--- config.mk ---
export PLATFORM = ihp-sg13g2
export DESIGN_NAME = calc_key_seq
export DESIGN_NICKNAME = d
export VERILOG_FILES = /design/src/rtl/calc_pkg.sv /design/src/rtl/calc_key_decode.sv /design/src/rtl/calc_key_seq.sv
export SDC_FILE = /design/constraint.sdc
export NUM_CORES = 1
export LEC_CHECK = 0
export ABC_AREA = 1
export BUFFER_PORTS_ARGS = -buffer_cell sg13g2_buf_1
export CORE_MARGIN = 17
export CORE_UTILIZATION = 49
export DETAILED_ROUTE_END_ITERATION = 6
export PLACE_DENSITY_LB_ADDON = 0.2
export SETUP_SLACK_MARGIN = 0.1
export SYNTH_ARGS = -nofsm -noshare
export SYNTH_HDL_FRONTEND = slang
export SYNTH_SLANG_ARGS = --single-unit
--- constraint.sdc ---
create_clock -name clk -period 1.1 [get_ports clk]
set_clock_uncertainty 0.1 [all_clocks]
set_input_delay 0.165 -clock clk [delete_from_list [all_inputs] [get_ports clk]]
set_output_delay 0.165 -clock clk [all_outputs]
set_load 0.05 [all_outputs]
--- src/rtl/calc_pkg.sv ---
// Shared definitions for the 4-bit calculator and its key sequencer:
// key codes, operator encodings, sequencer states and decoded-key record.
package calc_pkg;

  localparam logic [4:0] KEY_ADD = 5'h10;
  localparam logic [4:0] KEY_SUB = 5'h11;
  localparam logic [4:0] KEY_MUL = 5'h12;
  localparam logic [4:0] KEY_DIV = 5'h13;
  localparam logic [4:0] KEY_EQ  = 5'h14;
  localparam logic [4:0] KEY_CLR = 5'h15;

  localparam logic [2:0] FUN_ADD = 3'd0;
  localparam logic [2:0] FUN_SUB = 3'd1;
  localparam logic [2:0] FUN_MUL = 3'd2;
  localparam logic [2:0] FUN_DIV = 3'd3;

  typedef enum logic [2:0] {
    ST_ENTER_A,
    ST_ENTER_OP,
    ST_ENTER_B,
    ST_EXEC,
    ST_DONE
  } calc_state_t;

  typedef struct packed {
    logic       is_digit;
    logic       is_op;
    logic       is_eq;
    logic       is_clr;
    logic       is_illegal;
    logic [3:0] digit;
    logic [2:0] fun;
  } key_class_t;

  // Operator keys are contiguous from KEY_ADD, so the low bits are the fun code.
  function automatic logic [2:0] op_to_fun(input logic [1:0] op_sel);
    return {1'b0, op_sel};
  endfunction

endpackage

--- src/rtl/calc_key_decode.sv ---
// Combinational classification of a 5-bit key code into digit / operator /
// equals / clear / illegal, with the digit value and operator encoding.
module calc_key_decode
  import calc_pkg::*;
(
  input  logic [4:0] key_code,
  output key_class_t key_class
);

  always_comb begin
    key_class       = '0;
    key_class.digit = key_code[3:0];
    key_class.fun   = op_to_fun(key_code[1:0]);
    if (!key_code[4]) begin
      key_class.is_digit = 1'b1;
    end else begin
      case (key_code)
        KEY_ADD, KEY_SUB, KEY_MUL, KEY_DIV: key_class.is_op = 1'b1;
        KEY_EQ:                             key_class.is_eq = 1'b1;
        KEY_CLR:                            key_class.is_clr = 1'b1;
        default:                            key_class.is_illegal = 1'b1;
      endcase
    end
  end

endmodule

--- src/rtl/calc_key_seq.sv ---
// Key sequencer for the 4-bit calculator: builds A/op/B from keys, holds them
// through a settle window, captures the result. Option: CALC_CHAIN_EN.
module calc_key_seq
  import calc_pkg::*;
#(
  parameter int unsigned SETTLE_CYCLES = 1
) (
  input  logic       clk,
  input  logic       rst_n,
  input  logic       key_valid,
  input  logic [4:0] key_code,
  output logic       key_ready,
  output logic [3:0] ain,
  output logic [3:0] bin,
  output logic [2:0] fun,
  input  logic [7:0] calc_out,
  output logic [7:0] result,
  output logic       result_valid,
  output logic       err_key,
  output logic       err_div
);

  localparam logic [3:0] CNT_LOAD = 4'(SETTLE_CYCLES - 1);

  calc_state_t state_q, state_d;
  logic [3:0]  ain_q, ain_d;
  logic [3:0]  bin_q, bin_d;
  logic [2:0]  fun_q, fun_d;
  logic        b_ent_q, b_ent_d;
  logic [3:0]  cnt_q, cnt_d;
  logic [7:0]  result_q, result_d;
  logic        result_valid_q, result_valid_d;
  logic        err_key_q, err_key_d;
  logic        err_div_q, err_div_d;
  key_class_t  kc;
  logic        accept;

  calc_key_decode u_decode (
    .key_code  (key_code),
    .key_class (kc)
  );

  assign key_ready = (state_q != ST_EXEC);
  assign accept    = key_valid && key_ready;

  always_ff @(posedge clk or negedge rst_n) begin
    if (!rst_n) begin
      state_q        <= ST_ENTER_A;
      ain_q          <= '0;
      bin_q          <= '0;
      fun_q          <= FUN_ADD;
      b_ent_q        <= 1'b0;
      cnt_q          <= '0;
      result_q       <= '0;
      result_valid_q <= 1'b0;
      err_key_q      <= 1'b0;
      err_div_q      <= 1'b0;
    end else begin
      state_q        <= state_d;
      ain_q          <= ain_d;
      bin_q          <= bin_d;
      fun_q          <= fun_d;
      b_ent_q        <= b_ent_d;
      cnt_q          <= cnt_d;
      result_q       <= result_d;
      result_valid_q <= result_valid_d;
      err_key_q      <= err_key_d;
      err_div_q      <= err_div_d;
    end
  end

  always_comb begin
    state_d        = state_q;
    ain_d          = ain_q;
    bin_d          = bin_q;
    fun_d          = fun_q;
    b_ent_d        = b_ent_q;
    cnt_d          = cnt_q;
    result_d       = result_q;
    result_valid_d = 1'b0;
    err_key_d      = 1'b0;
    err_div_d      = err_div_q;

    if (accept && kc.is_clr) begin
      ain_d     = '0;
      bin_d     = '0;
      fun_d     = FUN_ADD;
      b_ent_d   = 1'b0;
      err_div_d = 1'b0;
      state_d   = ST_ENTER_A;
    end else begin
      case (state_q)
        ST_ENTER_A: begin
          if (accept) begin
            if (kc.is_digit) begin
              ain_d   = kc.digit;
              state_d = ST_ENTER_OP;
            end else begin
              err_key_d = 1'b1;
            end
          end
        end

        ST_ENTER_OP: begin
          if (accept) begin
            if (kc.is_digit) begin
              ain_d = kc.digit;
            end else if (kc.is_op) begin
              fun_d   = kc.fun;
              b_ent_d = 1'b0;
              state_d = ST_ENTER_B;
            end else begin
              err_key_d = 1'b1;
            end
          end
        end

        ST_ENTER_B: begin
          if (accept) begin
            if (kc.is_digit) begin
              bin_d   = kc.digit;
              b_ent_d = 1'b1;
            end else if (kc.is_op) begin
              fun_d = kc.fun;
            end else if (kc.is_eq && b_ent_q) begin
              cnt_d     = CNT_LOAD;
              err_div_d = 1'b0;
              state_d   = ST_EXEC;
            end else begin
              err_key_d = 1'b1;
            end
          end
        end

        ST_EXEC: begin
          if (cnt_q == '0) begin
            // Divide-by-zero never trusts the calculator's output.
            if (fun_q == FUN_DIV && bin_q == '0) begin
              result_d  = '0;
              err_div_d = 1'b1;
            end else begin
              result_d = calc_out;
            end
            result_valid_d = 1'b1;
            state_d        = ST_DONE;
          end else begin
            cnt_d = cnt_q - 4'd1;
          end
        end

        ST_DONE: begin
          if (accept) begin
            if (kc.is_digit) begin
              ain_d   = kc.digit;
              bin_d   = '0;
              fun_d   = FUN_ADD;
              b_ent_d = 1'b0;
              state_d = ST_ENTER_OP;
            end else if (kc.is_eq) begin
              cnt_d     = CNT_LOAD;
              err_div_d = 1'b0;
              state_d   = ST_EXEC;
            end else if (kc.is_op) begin
`ifdef CALC_CHAIN_EN
              ain_d   = result_q[3:0];
              fun_d   = kc.fun;
              b_ent_d = 1'b0;
              state_d = ST_ENTER_B;
`else
              err_key_d = 1'b1;
`endif
            end else if (kc.is_illegal) begin
              err_key_d = 1'b1;
            end
          end
        end

        default: state_d = ST_ENTER_A;
      endcase
    end
  end

  assign ain          = ain_q;
  assign bin          = bin_q;
  assign fun          = fun_q;
  assign result       = result_q;
  assign result_valid = result_valid_q;
  assign err_key      = err_key_q;
  assign err_div      = err_div_q;

endmodule
Word-level counts from Yosys, hierarchy flattened
Index checks and enable logic that the tools add are counted.

storage, ports and cells
  register bits after elaboration = 30
  bits of input ports = 16
  word-level logic and storage cells = 163

operators by class
  bitwise gates (word level) = 1
  equality and inequality tests = 41
  multiplexer cells = 84
  add/subtract/negate cells = 1
  reduce and logical (&&, ||, !) cells = 26

operator list
  operator                                                                  count
  4-bit 2-to-1 mux                                                          16
  3-bit 2-to-1 mux                                                          20
  3-bit inequality test (second input constant)                             16
  1-bit 2-to-1 mux                                                          40
  5-bit == test (second input constant)                                     6
  10-bit AND reduction                                                      2
  2-bit inequality test (second input constant)                             8
  3-bit case mux with 5 select lines                                        1
  4-bit case mux with 3 select lines                                        1
  12-bit AND reduction                                                      1
  3-bit by 2-bit == test with 1-bit output (second input constant)          3
  3-bit by 1-bit inequality test with 1-bit output (second input constant)  3
  3-bit nonzero test                                                        3
  4-bit logical NOT                                                         2
  8-bit 2-to-1 mux                                                          1
  4-bit case mux with 2 select lines                                        1
  8-bit AND reduction                                                       1
  4-bit nonzero test                                                        2
  1-bit case mux with 3 select lines                                        2
  3-bit case mux with 2 select lines                                        1
  3-bit AND reduction                                                       2
  6-bit AND reduction                                                       1
  6-bit OR reduction                                                        1
  5-bit AND reduction                                                       1
  other kinds (14)                                                          18

Logic depth before layout (Yosys ltp)
  depth in word-level cells = 11
  mapped depth = 12

Modules after synthesis
A second synthesis with hierarchy kept.

unflattened totals
  cell total of the unflattened synthesis = 241
  area total of the unflattened synthesis = 3,148.0 um^2

by module, submodules not included
  module           area each (um^2)  sequential area each (um^2)  times used  cells each
  calc_key_seq     2,984.7           1,469.7                      1           220
  calc_key_decode  163.3             0.0                          1           21

Worst setup path before layout
Ideal clock, no wire load.

  path type = reg2reg
  from = register state_q[0]
  to = register state_q[0]
  path buffers = 0
  library setup time = 0.117 ns
  arrival time = 1.152 ns
  cell stages (with the launch flop) = 11
  path slack = -0.269 ns
  clock period less this slack = 1.369 ns
  cell sequence = dfrbpq_1 nand3_1 nand2_2 nor2_1 nand2_1 nand2_1 nand2_2 nor2_2 inv_1 nand2_1 nand2_1

between the ends
  longest elaborated chain between the ends = 5
  elaborated cells between the ends (all ways) = 23

RTL lines
  element                                                                          line                RTL
  start: declaration                                                               calc_key_seq.sv:25  calc_state_t state_q, state_d;
  start signal: assignment                                                         calc_key_seq.sv:59  state_q <= state_d;
  3-bit by 2-bit inequality test with 1-bit output (*)                             calc_key_seq.sv:43  assign key_ready = (state_q != ST_EXEC);
  via key_ready                                                                    calc_key_seq.sv:12  output logic key_ready,
  1-bit logical AND (*)                                                            calc_key_seq.sv:44  assign accept = key_valid && key_ready;
  1-bit logical AND                                                                calc_key_seq.sv:84  if (accept && kc.is_clr) begin
  4-bit inequality test (no source line) or 3-bit inequality test (tied branches)  --
  12-bit AND reduction (no source line)                                            --

Mark *: on every way through the listed nets, which the timed path passes. The rest lies on a longest branch.
A chain may end at the register's enable or synchronous reset.

Worst setup path after layout
  from = register state_q[2]
  to = register err_key_q, in the netlist err_key

between the ends
  longest elaborated chain between the ends = 5
  elaborated cells between the ends (all ways) = 13

RTL lines
  element                                           line                RTL
  3-bit by 2-bit inequality test with 1-bit output  calc_key_seq.sv:43
  1-bit logical AND                                 calc_key_seq.sv:44
  1-bit 2-to-1 mux, on equally long branches        --
  1-bit case mux with 4 select lines                calc_key_seq.sv:92  case (state_q)
  1-bit 2-to-1 mux (*)                              calc_key_seq.sv:84
  via err_key_d                                     calc_key_seq.sv:33  logic err_key_q, err_key_d;
  end signal: assignment                            calc_key_seq.sv:67  err_key_q <= err_key_d;
  end: declaration                                  calc_key_seq.sv:33

Marks and branches as above.

==> results.tsv <==
metric	value	unit
synth_cells	207	
r2r-start	state_q[2]$_DFFE_PN0P_	
vias	1902	
syn_avg_cell_area	14.1	um2
hold_buffers	0	
startpoint	state_q[2]$_DFFE_PN0P_	
max_slew.worst_pin.slew	231	ps
min_from	calc_out[6]	
nets	362	
numCtsBuffers	9	
syn-cell-area	0.00292	mm2
synthMuxAreaShare	0	%
ctsLongestPathBuffers	2	
min_period	1340	ps
instances_no_fill	351	
min_path_type	input port to register	
drv_fanout	0	
die_height	111	um
viasPerCell	5.42	
start_util	53.0	%
routed_wl	7.86	mm
cp.required	1100	ps
cts_tree	done	
yosys.area_share.simple	32.2	%
fin_area	0.00434	mm2
path_class	register to register	
peakVddDrop	22.0	mV
first_global_vias	1818	
maxCapViolCount	0	
ys_ff_latch	29	
fp.dieW	111	um
num_io_pins	39	
yosys.area_share.xor_xnor	0.497	%
die-area	0.0124	mm2
root_buffer	buf_4	
gr-total-overflow	0	
cp-end-kind	register	
p_leak	106	nW
synth_comb_area_leader	simple AND/OR/NAND/NOR gates	
drc	0	
ant_nets	0	
worstPathArrival	1340	ps
dpl.hpwl	4.79	mm
path_clk_slew	40	ps
hold_ws	19.6	ps
htreeDepth	3	
finalMaxSlewViolations	0	
clock_latency	220	ps
slew_headroom	90.8	%
rsz0062_at_grt	true	
grt_usage	7.98	%
dp_cells	306	
synth_warnings	1	
fin_ws	-241	ps
cp_common_cell	buf_1	
routedWlPerCell	22.4	um
place.gp.congestion	0.469	
tap_cells	0	
rows	19	
failed_checks	setup timing	
insertedDiodeCount	0	
grt_max_degree	9	
max_stage_delay	200	ps
slowest_stage	dfrbpq_2	
powerDensity	1230	mW/mm2
status	finished, violations left	
antenna_found_initial	0	
placed_cell_area	0.00369	mm2
drt_iter0_drc	141	
crit_chain	inv_4, buf_8, nand3_1, buf_2, nand2_2, nor2_2, buf_1, buf_1, buf_1, buf_1, nand3_1, a21oi_1	
cts_sinks	29	
ys_seq_area_share	48.6	%
hold_viol_final	0	
areaGrowthSynthToFinish	48.5	%
fp.coreArea	0.00552	mm2
drtPass1Iterations	4	
startpoint_type	register	
syn-num-nets	223	
port_buffers	37	
fin_crit_sh	122	%
grt_pass1_wl	10.9	mm
synth.distinct_cells	23	
max_freq	745	MHz
setup_violations	30	
finalSetupTns	-4830	ps
drive_gt1_share	30.2	%
synth_compound_area_share	11.0	%
cp_max_fo	3	
[stage by stage]
stage	power (mW)	setup slack, ps	utilization, %
after floorplan	3.58	-259	-
after global placement	4.21	-112	66.8
after detailed placement	4.24	-141	66.8
after CTS	5.06	-100	75.0
after global routing	5.62	-311	78.7
final	5.34	-241	78.7
[critical path: cells and delay by family (launching register included)]
| family | cells | cell delay, ps |
|---|---|---|
| AO/OA/AOI/OAI | 1 | 70 |
| buffers and inverters | 7 | 520 |
| flip-flops | 1 | 200 |
| AND/OR/NAND/NOR | 4 | 320 |
[state kept, by name, summed over array words and instances (netlist names)]
name	cells
result	8
ain	4
bin	4
cnt_q	4
state_q	3
fun	2
b_ent_q	1
err_div	1
err_key	1
result_valid	1
[placed cells by master, fill, tap and decap left out, types with 2 or more instances in the layout]
cell and n:
a21o_1 2, a21oi_1 4, a21oi_2 6, buf_1 107
buf_2 16, buf_4 12, buf_8 8, dfrbpq_1 26
dfrbpq_2 3, inv_1 26, inv_2 7, inv_4 3
nand2_1 19, nand2_2 32, nand3_1 19, nand4_1 4
nor2_1 11, nor2_2 15, nor2b_2 2, nor3_1 4
o21ai_1 19
[synthesized netlist by cell type]
| cell | number | share of area [%] |
|---|---|---|
| nand2_1 | 40 | 9.9 |
| dfrbpq_1 | 29 | 49 |
| inv_1 | 26 | 4.8 |
| nand3_1 | 19 | 5.9 |
| o21ai_1 | 19 | 5.9 |
| nor2_1 | 18 | 4.5 |
| nand2_2 | 11 | 4.1 |
| nor2_2 | 8 | 3.0 |
| a21oi_1 | 6 | 1.9 |
| inv_2 | 6 | 1.5 |
| nor3_1 | 5 | 1.6 |
| a21oi_2 | 4 | 2.0 |
| nand4_1 | 4 | 1.5 |
| a21o_1 | 2 | 0.87 |
| nor2b_2 | 2 | 0.87 |
| a22oi_1 | 1 | 0.37 |
| buf_1 | 1 | 0.25 |
| buf_4 | 1 | 0.50 |
| inv_4 | 1 | 0.37 |
| nand2b_2 | 1 | 0.50 |
| nand3b_1 | 1 | 0.43 |
| tielo | 1 | 0.25 |
| xor2_1 | 1 | 0.50 |
[layout make-up]
type / instances / area, um2
clock buffers: 13 / 160
clock inverters: 3 / 16.3
fillers: 232 / 1180
inverters: 33 / 209
multi-input cells: 142 / 1400
flip-flops and latches: 29 / 1430
tie cells: 1 / 7.26
repair buffers: 130 / 1120
[per-layer routing]
layer	track usage [%]	up-vias	routed length [um]
Metal1	-	971	-
Metal2	21.3	826	4100
Metal3	11.7	105	3120
Metal4	0.155	0	641
Metal5	0	-	0
[path summary, 6_finish.rpt]
| path | cells past startpoint | to | slack, ps |
|---|---|---|---|
| worst max-delay path | 12 | err_key$_DFF_PN0_ | -240 |
| worst min-delay path | 3 | result[6]$_DFFE_PN0P_ | 20 |
| worst max register to register | 12 | err_key$_DFF_PN0_ | -240 |
| worst min register to register | 2 | cnt_q[3]$_DFFE_PN0P_ | 180 |
| max in group asynchronous | 2 | state_q[1]$_DFFE_PN0P_ | 530 |
| min in group asynchronous | 1 | result[4]$_DFFE_PN0P_ | 150 |
[timing repair]
action / in CTS / in global routing
setup buffers: 20 / 9
setup endpoints to repair: 29 / 30
endpoints found under the hold margin: 0 / 0
gates resized for setup: 26 / 28
pin swaps: 9 / 17
[where the power goes]
group          internal, mW  total [mW]  switching, mW
sequential             2.04        2.22          0.176
combinational         0.876        2.48           1.61
clock                 0.348       0.642          0.294
total                  3.26        5.34           2.08
[cell families after synthesis]
| group | after synthesis |
|---|---|
| AO/OA/AOI/OAI | 32 |
| XOR/XNOR | 1 |
| buffers and inverters | 35 |
| flip-flops | 29 |
| other | 1 |
| AND/OR/NAND/NOR | 109 |
Power figures use the tool's default switching activity.
